This run uses the ASAP7 PDK with modified .lib files. The gates' delay, capacitance and power values were changed, so the results differ from those of the original ASAP7. The other PDK files (.lef, .gds, wire RC) are unchanged.

==> src/rtl/defender_pkg.sv <==
// Shared screen geometry and coordinate type for the player, collision and render blocks.
package defender_pkg;

    localparam int unsigned W        = 10;
    localparam int unsigned X_INIT   = 320;
    localparam int unsigned Y_PLAYER = 420;
    localparam int unsigned X_MIN    = 90;
    localparam int unsigned X_MAX    = 550;
    localparam int unsigned PARK_Y   = 470;

    typedef logic [W-1:0] coord_t;

    typedef enum logic [1:0] {
        MOVE_HOLD  = 2'd0,
        MOVE_LEFT  = 2'd1,
        MOVE_RIGHT = 2'd2
    } move_t;

endpackage

==> src/rtl/proj_slot.sv <==
// One projectile slot: spawns at the player, climbs each tick, parks on hit or top of screen.
module proj_slot #(
    parameter int unsigned W         = defender_pkg::W,
    parameter int unsigned Y_SPAWN   = defender_pkg::Y_PLAYER,
    parameter int unsigned PROJ_STEP = 2,
    parameter int unsigned PARK_Y    = defender_pkg::PARK_Y
) (
    input  logic         dclk,
    input  logic         clr_n,
    input  logic         play,
    input  logic         tick,
    input  logic         spawn,
    input  logic [W-1:0] spawn_x,
    input  logic         collide,
    output logic [W-1:0] x,
    output logic [W-1:0] y,
    output logic         active
);

    always_ff @(posedge dclk or negedge clr_n) begin
        if (!clr_n) begin
            x      <= '0;
            y      <= W'(PARK_Y);
            active <= 1'b0;
        end else if (!play || (collide && active)) begin
            // A hit parks the slot on any edge; spawn only ever targets inactive slots.
            x      <= '0;
            y      <= W'(PARK_Y);
            active <= 1'b0;
        end else if (tick && spawn) begin
            x      <= spawn_x;
            y      <= W'(Y_SPAWN);
            active <= 1'b1;
        end else if (tick && active) begin
            if (y >= W'(PROJ_STEP)) begin
                y <= y - W'(PROJ_STEP);
            end else begin
                x      <= '0;
                y      <= W'(PARK_Y);
                active <= 1'b0;
            end
        end
    end

endmodule

==> src/rtl/player_multi.sv <==
// Player ship movement, fire cooldown and lowest-free-slot allocation over a pool of projectiles.
module player_multi #(
    parameter int unsigned N_PROJ      = 4,
    parameter int unsigned W           = defender_pkg::W,
    parameter int unsigned X_INIT      = defender_pkg::X_INIT,
    parameter int unsigned Y_PLAYER    = defender_pkg::Y_PLAYER,
    parameter int unsigned X_MIN       = defender_pkg::X_MIN,
    parameter int unsigned X_MAX       = defender_pkg::X_MAX,
    parameter int unsigned PLAYER_STEP = 1,
    parameter int unsigned PROJ_STEP   = 2,
    parameter int unsigned PARK_Y      = defender_pkg::PARK_Y,
    parameter int unsigned COOLDOWN    = 8
) (
    input  logic                dclk,
    input  logic                clr_n,
    input  logic                tick,
    input  logic                play,
    input  logic                left,
    input  logic                right,
    input  logic                shoot,
    input  logic [N_PROJ-1:0]   collide,
    output logic [W-1:0]        player_x,
    output logic [W-1:0]        player_y,
    output logic [N_PROJ*W-1:0] proj_x,
    output logic [N_PROJ*W-1:0] proj_y,
    output logic [N_PROJ-1:0]   proj_active,
    output logic                fire_ack
);

    import defender_pkg::*;

    logic [W-1:0]      cooldown;
    logic [W-1:0]      x_next;
    logic [W:0]        x_dec;
    logic [W:0]        x_inc;
    move_t             move;
    logic [N_PROJ-1:0] sel;
    logic [N_PROJ-1:0] spawn;
    logic              found;
    logic              fire;

    assign player_y = W'(Y_PLAYER);

    assign x_dec = {1'b0, player_x} - (W+1)'(PLAYER_STEP);
    assign x_inc = {1'b0, player_x} + (W+1)'(PLAYER_STEP);

    always_comb begin
        move = MOVE_HOLD;
        if (left && !right) begin
            move = MOVE_LEFT;
        end else if (right && !left) begin
            move = MOVE_RIGHT;
        end
    end

    // The extra bit of x_dec catches a borrow so small x never wraps past X_MIN.
    always_comb begin
        x_next = player_x;
        case (move)
            MOVE_LEFT:  x_next = (x_dec[W] || (x_dec < (W+1)'(X_MIN))) ? W'(X_MIN) : x_dec[W-1:0];
            MOVE_RIGHT: x_next = (x_inc > (W+1)'(X_MAX)) ? W'(X_MAX) : x_inc[W-1:0];
            default:    x_next = player_x;
        endcase
    end

    // Allocation looks only at the pre-edge active mask, so a slot freed by a hit waits a tick.
    always_comb begin
        sel   = '0;
        found = 1'b0;
        for (int unsigned i = 0; i < N_PROJ; i++) begin
            if (!proj_active[i] && !found) begin
                sel[i] = 1'b1;
                found  = 1'b1;
            end
        end
    end

    assign fire  = play && tick && shoot && (cooldown == '0) && found;
    assign spawn = fire ? sel : '0;

    always_ff @(posedge dclk or negedge clr_n) begin
        if (!clr_n) begin
            player_x <= W'(X_INIT);
            cooldown <= '0;
            fire_ack <= 1'b0;
        end else if (!play) begin
            player_x <= W'(X_INIT);
            cooldown <= '0;
            fire_ack <= 1'b0;
        end else begin
            fire_ack <= fire;
            if (tick) begin
                player_x <= x_next;
                if (fire) begin
                    cooldown <= W'(COOLDOWN);
                end else if (cooldown != '0) begin
                    cooldown <= cooldown - W'(1);
                end
            end
        end
    end

    for (genvar i = 0; i < N_PROJ; i++) begin : g_slot
        proj_slot #(
            .W         (W),
            .Y_SPAWN   (Y_PLAYER),
            .PROJ_STEP (PROJ_STEP),
            .PARK_Y    (PARK_Y)
        ) u_slot (
            .dclk    (dclk),
            .clr_n   (clr_n),
            .play    (play),
            .tick    (tick),
            .spawn   (spawn[i]),
            .spawn_x (player_x),
            .collide (collide[i]),
            .x       (proj_x[i*W +: W]),
            .y       (proj_y[i*W +: W]),
            .active  (proj_active[i])
        );
    end

endmodule

==> config.mk <==
export PLATFORM = asap7
export DESIGN_NAME = player_multi
export DESIGN_NICKNAME = d
export VERILOG_FILES = /design/src/rtl/defender_pkg.sv /design/src/rtl/proj_slot.sv /design/src/rtl/player_multi.sv
export SDC_FILE = /design/constraint.sdc
export NUM_CORES = 1
export LEC_CHECK = 0
export BUFFER_PORTS_ARGS = -buffer_cell BUFx2_ASAP7_75t_R
export CORE_UTILIZATION = 50
export CORNER = WC
export CTS_CLUSTER_DIAMETER = 30
export DETAILED_ROUTE_END_ITERATION = 8
export PLACE_DENSITY_LB_ADDON = 0.25
export SLEW_MARGIN = 25
export SYNTH_ARGS = -nofsm -noshare
export SYNTH_HDL_FRONTEND = slang
export SYNTH_SLANG_ARGS = --single-unit
export WC_NLDM_LIB_FILES = /design/modified/asap7sc7p5t_AO_RVT_SS_nldm_211120.lib /design/modified/asap7sc7p5t_INVBUF_RVT_SS_nldm_220122.lib /design/modified/asap7sc7p5t_OA_RVT_SS_nldm_211120.lib /design/modified/asap7sc7p5t_SIMPLE_RVT_SS_nldm_211120.lib /design/modified/asap7sc7p5t_SEQ_RVT_SS_nldm_220123.lib
==> constraint.sdc <==
# times in ps, capacitances in fF
create_clock -name dclk -period 1020 [get_ports dclk]
set_clock_uncertainty 5 [all_clocks]
set_input_delay 51 -clock dclk [delete_from_list [all_inputs] [get_ports dclk]]
set_output_delay 51 -clock dclk [all_outputs]
set_load 2 [all_outputs]
==> asap7_excerpts/config.mk <==
# From asap7/config.mk (excerpt)
# A value set with ?= is a default, which the design's own settings replace.
export DONT_USE_CELLS          = *x1p*_ASAP7* *xp*_ASAP7*
export DONT_USE_CELLS          += SDF* ICG*
export PLACE_DENSITY ?= 0.60
export MIN_ROUTING_LAYER       ?= M2
export MIN_CLK_ROUTING_LAYER   ?= M4
export MAX_ROUTING_LAYER       ?= M7
==> asap7_excerpts/tech.lef <==
# From asap7/lef/asap7_tech_1x_201209.lef (excerpt)
LAYER M1
  TYPE ROUTING ;
  DIRECTION VERTICAL ;
  PITCH 0.036 ;
  WIDTH 0.018 ;
END M1
LAYER M2
  TYPE ROUTING ;
  DIRECTION HORIZONTAL ;
  WIDTH 0.018 ;
  PITCH 0.045 0.036 ;
END M2
LAYER M3
  TYPE ROUTING ;
  DIRECTION VERTICAL ;
  PITCH 0.036 ;
  WIDTH 0.018 ;
END M3
LAYER M4
  TYPE ROUTING ;
  DIRECTION HORIZONTAL ;
  PITCH 0.048 ;
  WIDTH 0.024 ;
END M4
LAYER M5
  TYPE ROUTING ;
  DIRECTION VERTICAL ;
  PITCH 0.048 ;
  WIDTH 0.024 ;
END M5
LAYER M6
  TYPE ROUTING ;
  DIRECTION HORIZONTAL ;
  PITCH 0.064 ;
  WIDTH 0.032 ;
END M6
LAYER M7
  TYPE ROUTING ;
  DIRECTION VERTICAL ;
  PITCH 0.064 ;
  WIDTH 0.032 ;
  TYPE ROUTING ;
  DIRECTION VERTICAL ;
END M7
# From asap7/lef/asap7sc7p5t_28_R_1x_220121a.lef (excerpt)
SITE asap7sc7p5t
  CLASS CORE ;
  SIZE 0.054 BY 0.270 ;
END asap7sc7p5t
==> asap7_excerpts/setRC.tcl <==
# From asap7/setRC.tcl (excerpt)
# kohm/um and fF/um, for estimates until the routed wires are extracted.
set_layer_rc -layer M2 -resistance 4.62311E-02 -capacitance 1.84542E-01
set_layer_rc -layer M3 -resistance 3.63251E-02 -capacitance 1.53955E-01
set_layer_rc -layer M4 -resistance 2.03083E-02 -capacitance 1.89434E-01
set_layer_rc -layer M5 -resistance 1.93005E-02 -capacitance 1.71593E-01
set_layer_rc -layer M6 -resistance 1.18619E-02 -capacitance 1.76146E-01
set_layer_rc -layer M7 -resistance 1.25311E-02 -capacitance 1.47030E-01
set_wire_rc -signal -resistance 3.23151E-02 -capacitance 1.73323E-01
set_wire_rc -clock -resistance 5.13971E-02 -capacitance 1.44549E-01
==> asap7_excerpts/modified/cells.lib <==
/* modified .lib: these are not the original PDK's values */
/* Excerpt of the modified library that the flow read. It holds, for a selection of cell families,
   the type with the most total area after synthesis of run 1. Some cells of the worst setup path
   after synthesis of run 1 are included. Delay tables are given for some arcs of that path, cut to
   the rows and columns near its slews and loads. Of an arc's conditions, only those that set its
   delay on the path are kept. Further tables are examples, with their first few index points only.
   Units and nominal conditions, the same in each file, are given once. Everything else is left out.
   */
/* /design/modified/asap7sc7p5t_AO_RVT_SS_nldm_211120.lib (modified) */
library (asap7sc7p5t_AO_RVT_SS_nldm_211120) {
  delay_model : table_lookup;
  capacitive_load_unit (1,ff);
  leakage_power_unit : "1pW";
  time_unit : "1ps";
  voltage_unit : "1V";
  nom_voltage : 0.63;
  lu_table_template (delay_template_7x7_x1) {
    variable_1 : input_net_transition;
    variable_2 : total_output_net_capacitance;
  }
  cell (AO21x1_ASAP7_75t_R) {
    area : 0.08748;
    leakage_power () {
      value : 1212.63;
    }
    pin (Y) {
      direction : output;
      function : "(A1 * A2) + (B)";
      timing () {
        related_pin : "A1";
        timing_sense : positive_unate;
        timing_type : combinational;
        cell_rise (delay_template_7x7_x1) {
          index_1 ("5, 10, 20");
          index_2 ("0.72, 1.44, 2.88");
          values ( \
            "18.1525, 22.0152, 29.1319", \
            "19.0814, 22.9464, 30.0621", \
            "20.8781, 24.7179, 31.8358" \
          );
        }
      }
    }
    pin (A1) {
      direction : input;
      capacitance : 0.45791;
    }
    pin (A2) {
      direction : input;
      capacitance : 0.470144;
    }
    pin (B) {
      direction : input;
      capacitance : 0.470935;
    }
  }
}
/* /design/modified/asap7sc7p5t_INVBUF_RVT_SS_nldm_220122.lib (modified) */
library (asap7sc7p5t_INVBUF_RVT_SS_nldm_211120) {
  lu_table_template (delay_template_7x7_x1) {
    variable_1 : input_net_transition;
    variable_2 : total_output_net_capacitance;
  }
  power_lut_template (power_template_7x7_x1) {
    variable_1 : input_transition_time;
    variable_2 : total_output_net_capacitance;
  }
  cell (BUFx2_ASAP7_75t_R) {
    area : 0.0729;
    leakage_power () {
      value : 1131.54;
    }
    pin (Y) {
      direction : output;
      function : "A";
      timing () {
        related_pin : "A";
        timing_sense : positive_unate;
        timing_type : combinational;
        cell_fall (delay_template_7x7_x1) {
          index_1 ("20, 40, 80");
          index_2 ("5.76, 11.52");
          values ( \
            "35.4956, 46.8072", \
            "40.9612, 52.1554", \
            "50.0936, 61.4667" \
          );
        }
      }
      internal_power () {
        related_pin : "A";
        rise_power (power_template_7x7_x1) {
          index_1 ("5, 10");
          index_2 ("1.44, 2.88, 5.76");
          values ( \
            "0.154735, 0.161783, 0.167299", \
            "0.152596, 0.159408, 0.164982" \
          );
        }
      }
    }
    pin (A) {
      direction : input;
      capacitance : 0.35455;
    }
  }
  cell (INVx1_ASAP7_75t_R) {
    area : 0.04374;
    leakage_power () {
      value : 360.651;
    }
    pin (Y) {
      direction : output;
      function : "!A";
      timing () {
        related_pin : "A";
        timing_sense : negative_unate;
        timing_type : combinational;
        cell_rise (delay_template_7x7_x1) {
          index_1 ("5, 10, 20");
          index_2 ("0.72, 1.44, 2.88");
          values ( \
            "10.7309, 15.7932, 25.789", \
            "12.6419, 17.7391, 27.7464", \
            "16.4268, 21.6311, 31.6608" \
          );
        }
      }
    }
    pin (A) {
      direction : input;
      capacitance : 0.399349;
    }
  }
}
/* /design/modified/asap7sc7p5t_OA_RVT_SS_nldm_211120.lib (modified) */
library (asap7sc7p5t_OA_RVT_SS_nldm_211120) {
  lu_table_template (delay_template_7x7_x1) {
    variable_1 : input_net_transition;
    variable_2 : total_output_net_capacitance;
  }
  power_lut_template (power_template_7x7_x1) {
    variable_1 : input_transition_time;
    variable_2 : total_output_net_capacitance;
  }
  cell (OAI22x1_ASAP7_75t_R) {
    area : 0.1458;
    leakage_power () {
      value : 1204.57;
    }
    pin (Y) {
      direction : output;
      function : "(!A1 * !A2) + (!B1 * !B2)";
      timing () {
        related_pin : "A2";
        timing_sense : negative_unate;
        timing_type : combinational;
        when : "(!A1 * B1 * !B2)";
        cell_rise (delay_template_7x7_x1) {
          index_1 ("10, 20, 40");
          index_2 ("0.72, 1.44");
          values ( \
            "14.4629, 18.7243", \
            "16.9741, 21.152", \
            "21.4858, 26.4843" \
          );
        }
      }
      internal_power () {
        related_pin : "B2";
        when : "(!A1 * A2 * !B1)";
        rise_power (power_template_7x7_x1) {
          index_1 ("5, 10, 20");
          index_2 ("0.72, 1.44");
          values ( \
            "0.27861, 0.279493", \
            "0.275213, 0.275664", \
            "0.272373, 0.27141" \
          );
        }
      }
    }
    pin (A1) {
      direction : input;
      capacitance : 0.710189;
    }
    pin (A2) {
      direction : input;
      capacitance : 0.809849;
    }
    pin (B1) {
      direction : input;
      capacitance : 0.648125;
    }
    pin (B2) {
      direction : input;
      capacitance : 0.747698;
    }
  }
}
/* /design/modified/asap7sc7p5t_SIMPLE_RVT_SS_nldm_211120.lib (modified) */
library (asap7sc7p5t_SIMPLE_RVT_SS_nldm_211120) {
  lu_table_template (delay_template_7x7_x1) {
    variable_1 : input_net_transition;
    variable_2 : total_output_net_capacitance;
  }
  cell (AND3x1_ASAP7_75t_R) {
    area : 0.08748;
    leakage_power () {
      value : 768.978;
    }
    pin (Y) {
      direction : output;
      function : "(A * B * C)";
    }
    pin (A) {
      direction : input;
      capacitance : 0.559641;
    }
    pin (B) {
      direction : input;
      capacitance : 0.521356;
    }
    pin (C) {
      direction : input;
      capacitance : 0.52055;
    }
  }
  cell (AND5x2_ASAP7_75t_R) {
    area : 0.2916;
    pin (Y) {
      direction : output;
      function : "(A * B * C * D * E)";
      timing () {
        related_pin : "C";
        timing_sense : positive_unate;
        timing_type : combinational;
        cell_rise (delay_template_7x7_x1) {
          index_1 ("40, 80, 160");
          index_2 ("5.76, 11.52, 23.04");
          values ( \
            "94.0934, 118.685, 163.93", \
            "103.133, 127.816, 173.063", \
            "116.668, 141.917, 187.749" \
          );
        }
      }
    }
    pin (A) {
      direction : input;
      capacitance : 0.94943;
    }
    pin (B) {
      direction : input;
      capacitance : 0.902805;
    }
    pin (C) {
      direction : input;
      capacitance : 0.930561;
    }
    pin (D) {
      direction : input;
      capacitance : 0.899625;
    }
    pin (E) {
      direction : input;
      capacitance : 0.885431;
    }
  }
  cell (NAND2x1_ASAP7_75t_R) {
    area : 0.08748;
    leakage_power () {
      value : 866.915;
    }
    pin (Y) {
      direction : output;
      function : "(!A) + (!B)";
      timing () {
        related_pin : "B";
        timing_sense : negative_unate;
        timing_type : combinational;
        cell_fall (delay_template_7x7_x1) {
          index_1 ("10, 20, 40, 80");
          index_2 ("1.44, 2.88");
          values ( \
            "14.6115, 21.2849", \
            "18.1873, 24.8563", \
            "23.7934, 32.1214", \
            "30.9423, 42.4581" \
          );
        }
      }
    }
    pin (A) {
      direction : input;
      capacitance : 0.684425;
    }
    pin (B) {
      direction : input;
      capacitance : 0.684089;
    }
  }
  cell (NOR2x1_ASAP7_75t_R) {
    area : 0.08748;
    leakage_power () {
      value : 581.588;
    }
    pin (Y) {
      direction : output;
      function : "(!A * !B)";
      timing () {
        related_pin : "A";
        timing_sense : negative_unate;
        timing_type : combinational;
        cell_rise (delay_template_7x7_x1) {
          index_1 ("5, 10");
          index_2 ("0.72, 1.44");
          values ( \
            "12.8291, 17.1072", \
            "14.3307, 18.6405" \
          );
        }
      }
    }
    pin (A) {
      direction : input;
      capacitance : 0.902597;
    }
    pin (B) {
      direction : input;
      capacitance : 0.917428;
    }
  }
  cell (OR3x1_ASAP7_75t_R) {
    area : 0.08748;
    leakage_power () {
      value : 1117.62;
    }
    pin (Y) {
      direction : output;
      function : "(A) + (B) + (C)";
    }
    pin (A) {
      direction : input;
      capacitance : 0.576638;
    }
    pin (B) {
      direction : input;
      capacitance : 0.536448;
    }
    pin (C) {
      direction : input;
      capacitance : 0.536995;
    }
  }
  cell (OR4x1_ASAP7_75t_R) {
    area : 0.10206;
    pin (Y) {
      direction : output;
      function : "(A) + (B) + (C) + (D)";
      timing () {
        related_pin : "C";
        timing_sense : positive_unate;
        timing_type : combinational;
        cell_fall (delay_template_7x7_x1) {
          index_1 ("20, 40");
          index_2 ("2.88, 5.76, 11.52");
          values ( \
            "94.6337, 115.702, 152.999", \
            "98.9986, 120.047, 157.315" \
          );
        }
      }
    }
    pin (A) {
      direction : input;
      capacitance : 0.581687;
    }
    pin (B) {
      direction : input;
      capacitance : 0.535374;
    }
    pin (C) {
      direction : input;
      capacitance : 0.531146;
    }
    pin (D) {
      direction : input;
      capacitance : 0.551193;
    }
  }
  cell (TIEHIx1_ASAP7_75t_R) {
    area : 0.04374;
    leakage_power () {
      value : 0.496549;
    }
    pin (H) {
      direction : output;
      function : "1";
    }
  }
  cell (XNOR2x2_ASAP7_75t_R) {
    area : 0.16038;
    leakage_power () {
      value : 2656.77;
    }
    pin (Y) {
      direction : output;
      function : "(A * B) + (!A * !B)";
      timing () {
        related_pin : "A";
        timing_sense : positive_unate;
        timing_type : combinational;
        when : "B";
        cell_rise (delay_template_7x7_x1) {
          index_1 ("5, 10, 20");
          index_2 ("1.44, 2.88");
          values ( \
            "29.6478, 35.1193", \
            "30.8782, 36.3517", \
            "33.3033, 38.7667" \
          );
        }
      }
    }
    pin (A) {
      direction : input;
      capacitance : 0.712731;
    }
    pin (B) {
      direction : input;
      capacitance : 0.678445;
    }
  }
}
/* /design/modified/asap7sc7p5t_SEQ_RVT_SS_nldm_220123.lib (modified) */
library (asap7sc7p5t_SEQ_RVT_SS_nldm_220123) {
  lu_table_template (delay_template_7x7) {
    variable_1 : input_net_transition;
    variable_2 : total_output_net_capacitance;
  }
  power_lut_template (passive_power_template_7x1) {
    variable_1 : input_transition_time;
  }
  cell (DFFASRHQNx1_ASAP7_75t_R) {
    area : 0.37908;
    leakage_power () {
      value : 3163.47;
    }
    pin (QN) {
      direction : output;
      function : "IQN";
      timing () {
        related_pin : "CLK";
        timing_sense : non_unate;
        timing_type : rising_edge;
        cell_rise (delay_template_7x7) {
          index_1 ("5, 10");
          index_2 ("2.88, 5.76, 11.52");
          values ( \
            "93.1434, 114.565, 151.807", \
            "94.9221, 116.343, 153.588" \
          );
        }
      }
    }
    pin (CLK) {
      direction : input;
      capacitance : 0.342846;
      internal_power () {
        when : "(!D * !RESETN * !SETN * !QN)";
        rise_power (passive_power_template_7x1) {
          index_1 ("5, 10, 20");
          values ( \
            "0.208023, 0.206482, 0.204042" \
          );
        }
      }
    }
    pin (D) {
      direction : input;
      capacitance : 0.416971;
    }
    pin (RESETN) {
      direction : input;
      capacitance : 0.55618;
    }
    pin (SETN) {
      direction : input;
      capacitance : 0.810864;
    }
    ff (IQN,IQNN) {
      clear : "!SETN";
      clocked_on : "CLK";
      next_state : "!D";
      preset : "!RESETN";
    }
  }
}
Results with the modified .lib:
Use of the excerpt's cells after synthesis of run 1
instances and area
  cell                           number  area of all instances (um^2)
  DFFASRHQNx1                    101     38.287
  OAI22x1                        42      6.124
  BUFx2                          76      5.540
  INVx1                          104     4.549
  XNOR2x2                        28      4.491
  AND3x1                         39      3.412
  AO21x1                         29      2.537
  NAND2x1                        23      2.012
  OR3x1                          19      1.662
  NOR2x1                         12      1.050
  OR4x1                          10      1.021
  AND5x2                         1       0.292
  TIEHIx1                        1       0.044
  types not in the excerpt (22)  149     17.088
  all cells                      634     88.107

Slew, load and delay along the worst setup path after synthesis of run 1
OpenSTA, ideal clock, no wires.

start of the path
  path type = register to register
  launch clock arrival = 0.0 ps

arcs
  cell         pins     transitions  input transition (ps)  output load (fF)  arc delay (ps)  arrival at the output (ps)
  DFFASRHQNx1  CLK->QN  rise->rise   0.0                    3.18              93.6            93.6
  AND5x2       C->Y     rise->rise   63.5                   4.10              92.3            185.9
  AND4x1       C->Y     rise->rise   52.9                   1.20              67.1            253.0
  NAND2x1      B->Y     rise->fall   36.0                   2.28              27.4            280.4
  OR4x1        C->Y     fall->fall   32.3                   2.96              97.9            378.3
  BUFx2        A->Y     fall->fall   56.6                   8.12              49.4            427.6
  OAI22x1      A2->Y    fall->rise   37.1                   0.42              18.8            446.4

end of the path
  arrival = 446.4 ps
  required time = 978.5 ps
  slack = 532.1 ps

Results with the modified .lib:
==> flow_summary_export.csv, run 1 <==
group,metric,value,unit
routing,avgViaCountPerCell,7.25,
routing,drtIter0Drc,165,
yosys,synth.area.top_cells,"DFFASRHQNx1, OAI22x1, BUFx2",
timing,setup_viol,0,
yosys,synthFlopType,"DFFASRHQNx1",
yosys,yosys.area.top_type_share,0.435,
flow_run,maxCapViolations,0,
yosys,synth-seq-cells,101,
placement,gp_congestion,0.601,
yosys,synth_area,88.1,sq um
final_layout,final_core_util,0.587,
critical_path,worst_ep_required_time,1058,ps
yosys,synth_common_cells,"INVx1, DFFASRHQNx1, BUFx2",
floorplanning,ios,116,
yosys,synth.most_common_cell,"INVx1",
timing,min_period,581,ps
final_layout,regArea,38.3,sq um
clock_network,clockBufferDepth,2,
final_layout,multi_input_area,39.5,sq um
timing,max_freq,1.72,GHz
clock_network,holdBufCountCts,0,
placement,place_area,98.5,sq um
clock_network,clk_pin_slew_worst_paths,30,ps
global_routing,grt-ovfl-total,0,
timing,worst_pin_slew,222,ps
worst_hold_path,hold_class,"in -> async",
global_routing,grt_pass1_vias,5849,
timing,rsz0062_at_grt,"false",
power_and_ir_drop,power_frac_clock,0.225,
critical_path,crit_path_end_kind,"register",
power_and_ir_drop,power.density,1960,nW/um^2
final_layout,antenna_cells,0,
status,outcome,"finished with violations",
yosys,synth.avg_cell_area,0.139,sq um
critical_path,start_kind,"register",
global_routing,grt_max_degree,102,
routing,route.detailed.drc,0,
clock_network,post_cts_resize_count,0,
timing,tns,0,ps
yosys,yosysWarnings,1,
floorplanning,coreArea,171,sq um
routing,vias,6451,
routing,ant_nets,0,
final_layout,fin_area,101,sq um
routing,wl,1920,microns
global_routing,grt_usage,0.101,
floorplanning,dieArea,233,sq um
clock_network,post-cts-setup-buffer-count,0,
critical_path,worst_ep_arrival_time,618,ps
routing,avgRoutedWirePerCell,2.16,microns
power_and_ir_drop,p_int,118,uW
power_and_ir_drop,switching_share,0.401,
power_and_ir_drop,power_frac_seq,0.428,
yosys,yosys.cell_types.count,35,
clock_network,clock-sinks,101,
floorplanning,die_w,15.3,microns
placement,place_inst,874,
routing,drt_pass1_iterations,4,
critical_path,setup.worst_path.class,"reg -> reg",
critical_path,path_max_fanout,12,
final_layout,final_nets,800,
power_and_ir_drop,p_leak,704,nW
timing,timing.final.crit_share,0.569,
timing,hold_viol_final,2,
clock_network,numCtsBuffers,9,
timing,max_slew_margin,0.306,
timing,slew_violations,0,
floorplanning,rows,48,
timing,hold_slack,-1.14,ps
placement,numPortBuffers,101,
final_layout,fill_cells,926,
yosys,syn_inst,634,
status,violations,"hold timing",
yosys,seq_area_frac_synth,0.435,
final_layout,instances_no_fill,890,
yosys,synth_area_leader_cell,"DFFASRHQNx1",
yosys,synthArstFlopShare,1.00,
power_and_ir_drop,pwr-share-comb,0.347,
clock_network,cts_root_buf,"BUFx4",
floorplanning,initial_core_util,0.514,
global_routing,grt_pass1_wl,3030,microns
floorplanning,die_h,15.3,microns
clock_network,insertion_delay,69,ps
clock_network,cts_tree,"done",
power_and_ir_drop,p_switching,79.1,uW
power_and_ir_drop,p_total,197,uW
final_layout,area_delta_synth_final,14.1,%
final_layout,layout-drive-gt1-share,0.283,
placement,dpl.hpwl,1420,microns
power_and_ir_drop,vdd_drop_max,781,uV
clock_network,cts_max_level,3,
[cells in the final DEF (no fill, tap or decap), types with 2 or more instances in the layout]
master,n
AND2x2,22
AND3x1,39
AND4x1,14
AND5x1,10
AO21x1,29
AO221x1,7
AO31x2,3
AO32x1,3
AOI211x1,2
AOI21x1,9
BUFx2,101
BUFx4,9
BUFx4f,3
BUFx6f,4
CKINVDCx5p33,2
DFFASRHQNx1,101
INVx1,104
INVx6,2
NAND2x1,23
NAND3x1,5
NOR2x1,12
NOR3x1,2
OA211x2,9
OA21x2,23
OA22x2,4
OAI21x1,19
OAI22x1,42
OR2x2,8
OR3x1,19
OR4x1,10
OR5x1,3
TIEHIx1,105
TIELOx1,10
XNOR2x2,28
[flip-flops by register name, summed over array words and instances, names as in the netlist]
| register | count |
|---|---|
| g_slot.u_slot.x | 40 |
| player_x | 10 |
| g_slot.u_slot.y | 36 |
| cooldown | 10 |
| g_slot.u_slot.active | 4 |
| fire_ack | 1 |
[metal layers]
layer	GRT usage	wire length [microns]	share of wire
M2	0.247	706	0.37
M3	0.195	930	0.48
M4	0.0289	223	0.12
M5	0.0272	59	0.031
M6	0	0	0
M7	0	0	0
[final cells by class]
class                   count  area share
flip-flops and latches    101       0.381
repair buffers            108      0.0826
tie cells                 115      0.0500
clock inverters             6      0.0104
multi-input cells         349       0.393
inverters                 105      0.0458
clock buffers              10     0.00986
well taps                  96      0.0278
[kinds of logic after synthesis]
family / Yosys count / synth area share
simple gates: 168 / 0.183
xor+xnor: 29 / 0.0528
buf+inv: 182 / 0.116
flops: 101 / 0.435
compound gates: 152 / 0.212
other cells: 2 / 0.000993
[worst paths after layout]
path                                            start                     to  slack (ps)  depth (start not counted)
worst max-delay path                      cooldown[0]  g_slot[2].u_slot.y[2]         439                          5
worst min-delay path                            clr_n  g_slot[0].u_slot.y[9]          -1                          2
worst max register to register            cooldown[0]  g_slot[2].u_slot.y[2]         439                          5
worst min register to register  g_slot[0].u_slot.x[6]  g_slot[0].u_slot.x[6]          67                          1
max in group asynchronous                       clr_n  g_slot[3].u_slot.y[4]         892                          2
min in group dclk                          collide[3]  g_slot[3].u_slot.y[5]          12                          3
[worst max-delay path, stage by stage (launching register included)]
cell	delay, ps
DFFASRHQNx1	115
AND5x2	94
AND3x1	88
AND5x1	98
OR3x1	115
AO21x1	37
[stage by stage]
stage	hold WS (ps)	setup WS, ps
finish	-1.14	439
floorplan	4.87	532
global route	1.63	421
global placement	67.4	460
detailed placement	66.7	446
CTS	7.82	442
[power by group through the flow]
stage               sequential (mW)  clock (mW)  combinational, mW
floorplan                    0.0777           0             0.0674
global placement             0.0856           0             0.0663
detailed placement           0.0859           0             0.0679
CTS                          0.0843      0.0451             0.0682
global route                 0.0851      0.0481             0.0721
finish                       0.0844      0.0443             0.0685
Note: power is estimated with default switching activity, not from simulation.
==> run 2, diff against run 1 <==
Clock period 1020 ps to 540 ps, I/O delays scaled along.
Results with the modified .lib:
==> run 2 against run 1 <==
Effect of this change: the flow now finishes without violations; first-iteration DRC count rose by 8.5%; global-route usage rose by 0.21 points; design area rose by 3.3%; combinational power rose by 120%; clock power rose by 94%; power rose by 96%; clock-buffer cell count fell by 1; via count rose by 2.9%; worst hold slack improved by 7.1 ps; sequential share of layout area fell by 1.2 points; critical path depth rose by 1; flip-flop and latch count did not move; largest cell class unchanged.
==> flow_summary_export.csv, run 2 (synthesized netlist as in run 1, its figures left out) <==
group,metric,value,unit
status,outcome,"finished, final reports clean",
routing,ant_nets,0,
timing,setup_viol,0,
timing,max_freq,2.04,GHz
critical_path,path_max_fanout,11,
final_layout,top_regs,"g_slot.u_slot.x (40), g_slot.u_slot.y (36)",
global_routing,grt-ovfl-total,0,
critical_path,critPathBufInv,1,
routing,drtIter0Drc,179,
floorplanning,die_h,15.3,microns
critical_path,worst_ep_arrival_time,526,ps
routing,route.detailed.drc,0,
critical_path,setup.worst_path.class,"reg -> reg",
final_layout,layout-drive-gt1-share,0.307,
routing,vias,6635,
final_layout,regMostFlops,"g_slot.u_slot.x",
power_and_ir_drop,p_total,386,uW
power_and_ir_drop,pwr-share-comb,0.389,
placement,place_inst,890,
critical_path,worstReg2RegEnd,"g_slot[1].u_slot.x[4]",
floorplanning,rows,48,
power_and_ir_drop,power_frac_seq,0.389,
power_and_ir_drop,power_frac_clock,0.222,
critical_path,crit_path_end_kind,"register",
timing,min_period,490,ps
flow_run,maxCapViolations,0,
clock_network,clk_pin_slew_worst_paths,34,ps
clock_network,cts_tree,"done",
power_and_ir_drop,p_int,233,uW
final_layout,final_core_util,0.606,
critical_path,r2r_cells,6,
placement,numPortBuffers,101,
routing,drt_pass1_iterations,4,
final_layout,largest_register_ffs,40,
floorplanning,initial_core_util,0.514,
final_layout,instances_no_fill,917,
worst_hold_path,hold_class,"in -> reg",
power_and_ir_drop,p_leak,758,nW
clock_network,numCtsBuffers,9,
critical_path,path_delay_family,"simple AND/OR/NAND/NOR gates",
clock_network,insertion_delay,72,ps
clock_network,post_cts_resize_count,0,
clock_network,clockBufferDepth,2,
timing,timing.final.crit_share,0.908,
global_routing,grt_usage,0.103,
clock_network,clock-sinks,101,
placement,gp_congestion,0.610,
critical_path,start_kind,"register",
clock_network,post-cts-setup-buffer-count,0,
global_routing,grt_pass1_vias,6007,
timing,hold_slack,5.97,ps
final_layout,antenna_cells,0,
critical_path,worst_ep_required_time,576,ps
routing,wl,1970,microns
timing,max_slew_margin,0.553,
clock_network,cts_max_level,3,
power_and_ir_drop,switching_share,0.396,
placement,dpl.hpwl,1430,microns
final_layout,fill_cells,913,
final_layout,final_nets,827,
final_layout,final_common_cell,"BUFx2",
floorplanning,die_w,15.3,microns
worst_hold_path,whs_path_depth,4,
timing,worst_pin_slew,143,ps
power_and_ir_drop,p_switching,153,uW
global_routing,grt_max_degree,63,
routing,avgRoutedWirePerCell,2.14,microns
routing,avgViaCountPerCell,7.24,
critical_path,r2r_slack,50,ps
timing,hold_viol_final,0,
critical_path,max_stage_delay,110,ps
timing,tns,0,ps
critical_path,slowest_stage,"DFFASRHQNx1",
clock_network,cts_root_buf,"BUFx4",
worst_hold_path,min_from,"right",
floorplanning,ios,116,
critical_path,path_cells,"OR4x1, AND2x2, AND4x1, OR3x1, BUFx6f, OAI22x1",
floorplanning,coreArea,171,sq um
final_layout,most-common-layout-cells,"BUFx2, TIEHIx1, INVx1",
global_routing,grt_pass1_wl,3070,microns
critical_path,rr_startpoint,"g_slot[0].u_slot.active",
power_and_ir_drop,vdd_drop_max,1920,uV
timing,slew_violations,0,
power_and_ir_drop,power.density,3720,nW/um^2
worst_hold_path,whs_endpoint,"player_x[8]",
final_layout,area_delta_synth_final,17.9,%
floorplanning,dieArea,233,sq um
timing,rsz0062_at_grt,"false",
==> run 2: how the worst max path moves through the flow <==
| stage | start | end | slack, ps | cells past startpoint |
|---|---|---|---|---|
| final | g_slot[0].u_slot.active | g_slot[1].u_slot.x[4] | 50 | 6 |
| after global routing | cooldown[0] | g_slot[1].u_slot.x[5] | 28 | 6 |
| after CTS | cooldown[0] | g_slot[1].u_slot.x[4] | 52 | 6 |
| after detailed placement | cooldown[0] | g_slot[1].u_slot.x[4] | 55 | 6 |
| after global placement | cooldown[0] | g_slot[2].u_slot.y[2] | 62 | 6 |
| after floorplan | cooldown[2] | g_slot[2].u_slot.x[0] | 52 | 6 |
==> run 2: final cells by class <==
type | instances | area (sq um) | share of cell area
multi-input cells | 349 | 39.5 | 0.380
flip-flops and latches | 101 | 38.3 | 0.369
repair buffers | 135 | 11.5 | 0.111
tie cells | 115 | 5.03 | 0.0484
clock buffers | 9 | 0.919 | 0.00884
well taps | 96 | 2.80 | 0.0270
clock inverters | 7 | 1.20 | 0.0115
inverters | 105 | 4.61 | 0.0444
==> run 2: power groups by stage <==
stage	registers (mW)	logic (mW)	clock network [mW]
after global placement	0.153	0.147	0
after CTS	0.150	0.149	0.0873
after floorplan	0.147	0.127	0
after detailed placement	0.154	0.147	0
after global routing	0.151	0.158	0.0927
final	0.150	0.150	0.0858
==> run 2: routing by layer <==
layer	part of all wire	vias up	global-route usage	wire (microns)
M5	0.030	0	0.0256	58
M6	0	0	0	0
M4	0.12	72	0.0330	244
M1	-	2362	-	-
M2	0.37	3680	0.254	729
M7	0	-	0	0
M3	0.47	521	0.196	932
==> run 2: worst register-to-register path, delay by kind of cell (launching register included) <==
| kind | cells | stage delay [ps] |
|---|---|---|
| compound gates | 1 | 21 |
| flops | 1 | 110 |
| buf+inv | 1 | 29 |
| simple gates | 4 | 296 |
==> run 2: metrics by stage <==
step                      setup WS [ps]  instance area, sq um
after floorplan                    52.1                  93.0
after global placement             61.6                   101
after detailed placement           54.9                   101
after CTS                          51.6                   104
after global routing               28.1                   104
final                              49.8                   104
==> run 2: repair_timing <==
item,4_1_cts,5_1_grt
setup endpoints to repair,0,0
hold buffers,10,1
hold endpoints to repair,45,1
==> run 3, diff against run 2 <==
Settings changed: ABC_AREA set to 1.
Results with the modified .lib:
==> run 3 against run 2 <==
Effect of this change: flip-flop and latch count unchanged; worst hold slack improved by 0.74 ps; die area increased by 9.2%; maximum frequency increased by 3.6%; critical path depth increased by 2; synthesized area increased by 11%; register-to-register slack improved by 17 ps; global-route usage decreased by 0.79 points; clock-buffer cell count increased by 4; clock power increased by 0.6%; synthesized cell count increased by 7.3%; critical path type unchanged; largest power group is now combinational cells.
==> flow_summary_export.csv, run 3 <==
group,metric,value,unit
status,outcome,"finished, final reports clean",
final_layout,largest_register_ffs,40,
global_routing,grt_max_degree,57,
timing,hold_viol_final,0,
final_layout,fin_area,111,sq um
critical_path,start_kind,"register",
yosys,synth_area,97.4,sq um
worst_hold_path,whs_endpoint,"g_slot[1].u_slot.y[1]",
floorplanning,dieArea,255,sq um
clock_network,insertion_delay,69,ps
floorplanning,rows,51,
routing,drtIter0Drc,129,
routing,avgRoutedWirePerCell,1.97,microns
yosys,synth.most_common_cell,"INVx1",
critical_path,worst_ep_arrival_time,504,ps
clock_network,post-cts-setup-buffer-count,0,
global_routing,grt-ovfl-total,0,
critical_path,rr_startpoint,"cooldown[0]",
timing,slew_violations,0,
worst_hold_path,whs_path_depth,4,
floorplanning,ios,116,
timing,worst_pin_slew,152,ps
final_layout,regMostFlops,"g_slot.u_slot.x",
critical_path,setup.worst_path.class,"reg -> reg",
routing,dr_wl_m3,1000,microns
final_layout,final_nets,882,
power_and_ir_drop,vdd_drop_max,1350,uV
timing,max_freq,2.11,GHz
worst_hold_path,hold_class,"in -> reg",
yosys,synth.avg_cell_area,0.143,sq um
clock_network,cts_max_level,3,
clock_network,numCtsBuffers,9,
critical_path,r2r_cells,8,
worst_hold_path,min_from,"collide[1]",
global_routing,grt_pass1_wl,3090,microns
floorplanning,initial_core_util,0.508,
placement,numPortBuffers,101,
power_and_ir_drop,p_leak,726,nW
clock_network,cts_root_buf,"BUFx4",
critical_path,worst_ep_required_time,571,ps
yosys,synthArstFlopShare,1.00,
timing,min_period,473,ps
floorplanning,coreArea,192,sq um
routing,vias,6554,
clock_network,clk_pin_slew_worst_paths,31,ps
yosys,synth_area_leader_cell,"DFFASRHQNx1",
yosys,synthFlopType,"DFFASRHQNx1",
clock_network,clockBufferDepth,2,
final_layout,top_regs,"g_slot.u_slot.x (40), g_slot.u_slot.y (36)",
routing,wl_m4,173,microns
final_layout,final_common_cell,"BUFx2",
yosys,synth_common_cells,"INVx1, DFFASRHQNx1, OAI21x1",
routing,drt_pass1_iterations,3,
clock_network,clock-sinks,101,
global_routing,grt_pass1_vias,6152,
yosys,yosys.cell_types.count,38,
placement,place_area,109,sq um
yosys,yosysWarnings,1,
final_layout,most-common-layout-cells,"BUFx2, TIEHIx1, INVx1",
global_routing,grt_usage,0.0955,
timing,setup_viol,0,
critical_path,crit_path_end_kind,"register",
flow_run,maxCapViolations,0,
final_layout,fill_cells,1024,
timing,max_slew_margin,0.524,
yosys,synth-seq-cells,101,
timing,timing.final.crit_share,0.876,
placement,gp_congestion,0.555,
yosys,syn_inst,680,
yosys,synth.area.top_cells,"DFFASRHQNx1, OAI21x1, OAI22x1",
yosys,seq_area_frac_synth,0.393,
critical_path,r2r_slack,67,ps
routing,m2_length,696,microns
final_layout,antenna_cells,0,
routing,wl,1930,microns
routing,ant_nets,0,
routing,route.detailed.drc,0,
yosys,yosys.area.top_type_share,0.393,
critical_path,worstReg2RegEnd,"g_slot[1].u_slot.x[7]",
floorplanning,die_w,16.0,microns
timing,tns,0,ps
placement,dpl.hpwl,1490,microns
critical_path,path_max_fanout,15,
clock_network,cts_tree,"done",
timing,rsz0062_at_grt,"false",
power_and_ir_drop,power.density,4290,nW/um^2
final_layout,area_delta_synth_final,14.4,%
routing,avgViaCountPerCell,6.70,
floorplanning,die_h,16.0,microns
final_layout,layout-drive-gt1-share,0.304,
-- run 3: changes by cell type after synthesis, moves of 14 or more --
cell	previous run	this run
INVx2	1	19
XOR2x2	1	27
NAND2x1	23	53
AND3x1	39	17
NOR2x2	0	14
XNOR2x2	28	4
BUFx2	76	30
NOR2x1	12	33
OAI21x1	19	58
AND4x1	14	0
NAND2x2	0	20
OR3x1	19	0
AOI21x1	9	29
-- run 3: through the flow --
step / utilization / hold WS [ps] / power [mW] / worst slack, ps / std cells
after floorplan: - / -19.1 / 0.358 / 128 / 793
final: 0.581 / 6.71 / 0.478 / 67.0 / 978
after global routing: 0.581 / 2.27 / 0.499 / 50.3 / 978
after CTS: 0.581 / 3.43 / 0.480 / 70.8 / 978
after detailed placement: 0.570 / 52.7 / 0.394 / 74.4 / 956
after global placement: 0.570 / 53.2 / 0.391 / 85.2 / 956
-- run 3: how the worst max path moves through the flow --
stage | slack (ps) | endpoint | start
2_1_floorplan | 128 | g_slot[2].u_slot.y[7] | cooldown[0]
3_3_place_gp | 85 | player_x[0] | player_x[2]
3_5_place_dp | 74 | g_slot[1].u_slot.x[2] | cooldown[0]
4_1_cts | 71 | g_slot[1].u_slot.x[7] | cooldown[0]
5_1_grt | 50 | g_slot[2].u_slot.y[3] | cooldown[0]
6_report | 67 | g_slot[1].u_slot.x[7] | cooldown[0]
-- run 3: what timing repair did --
item	in CTS	in global routing
resized for setup	0	0
hold buffers	6	0
setup endpoints to repair	0	0
endpoints found under the hold margin	37	0
-- run 3: final cells by class --
type                       instances  area (sq um)  share of cell area
clock inverter                     3         0.262             0.00235
tap                              102          2.97              0.0267
inverter                         131          6.34              0.0569
timing repair buffer             118          9.42              0.0845
sequential                       101          38.3               0.343
tie                              115          5.03              0.0451
clock buffer                      13          1.34              0.0120
multi-input combinational        395          47.8               0.429
-- run 3: cell families after synthesis --
family          Yosys count  synth area share
compound gates          197             0.246
simple gates            167             0.194
flops                   101             0.393
buf+inv                 182             0.115
other cells               2          0.000898
xor+xnor                 31            0.0510
-- run 3: critical path: stages, from the launching register on --
cell	delay (ps)
DFFASRHQNx1	111
NAND2x2	40
NOR2x2	30
NAND3x2	40
NOR3x1	54
BUFx6f	40
AOI21x1	30
OAI21x1	57
OAI22x1	24
-- run 3: routing by layer --
layer  vias up  global-route usage  part of all wire
M7           -                   0                 0
M6           0                   0                 0
M3         370               0.202              0.52
M1        2420                   -                 -
M4          71              0.0271             0.090
M2        3693               0.215              0.36
M5           0              0.0202             0.027
-- run 3: where the power goes --
group | leakage, nW | internal (mW) | total (mW) | switching [mW]
logic | 544 | 0.0883 | 0.219 | 0.130
clock network | 15.0 | 0.0386 | 0.0863 | 0.0476
registers | 167 | 0.150 | 0.174 | 0.0234
total | 726 | 0.277 | 0.478 | 0.201
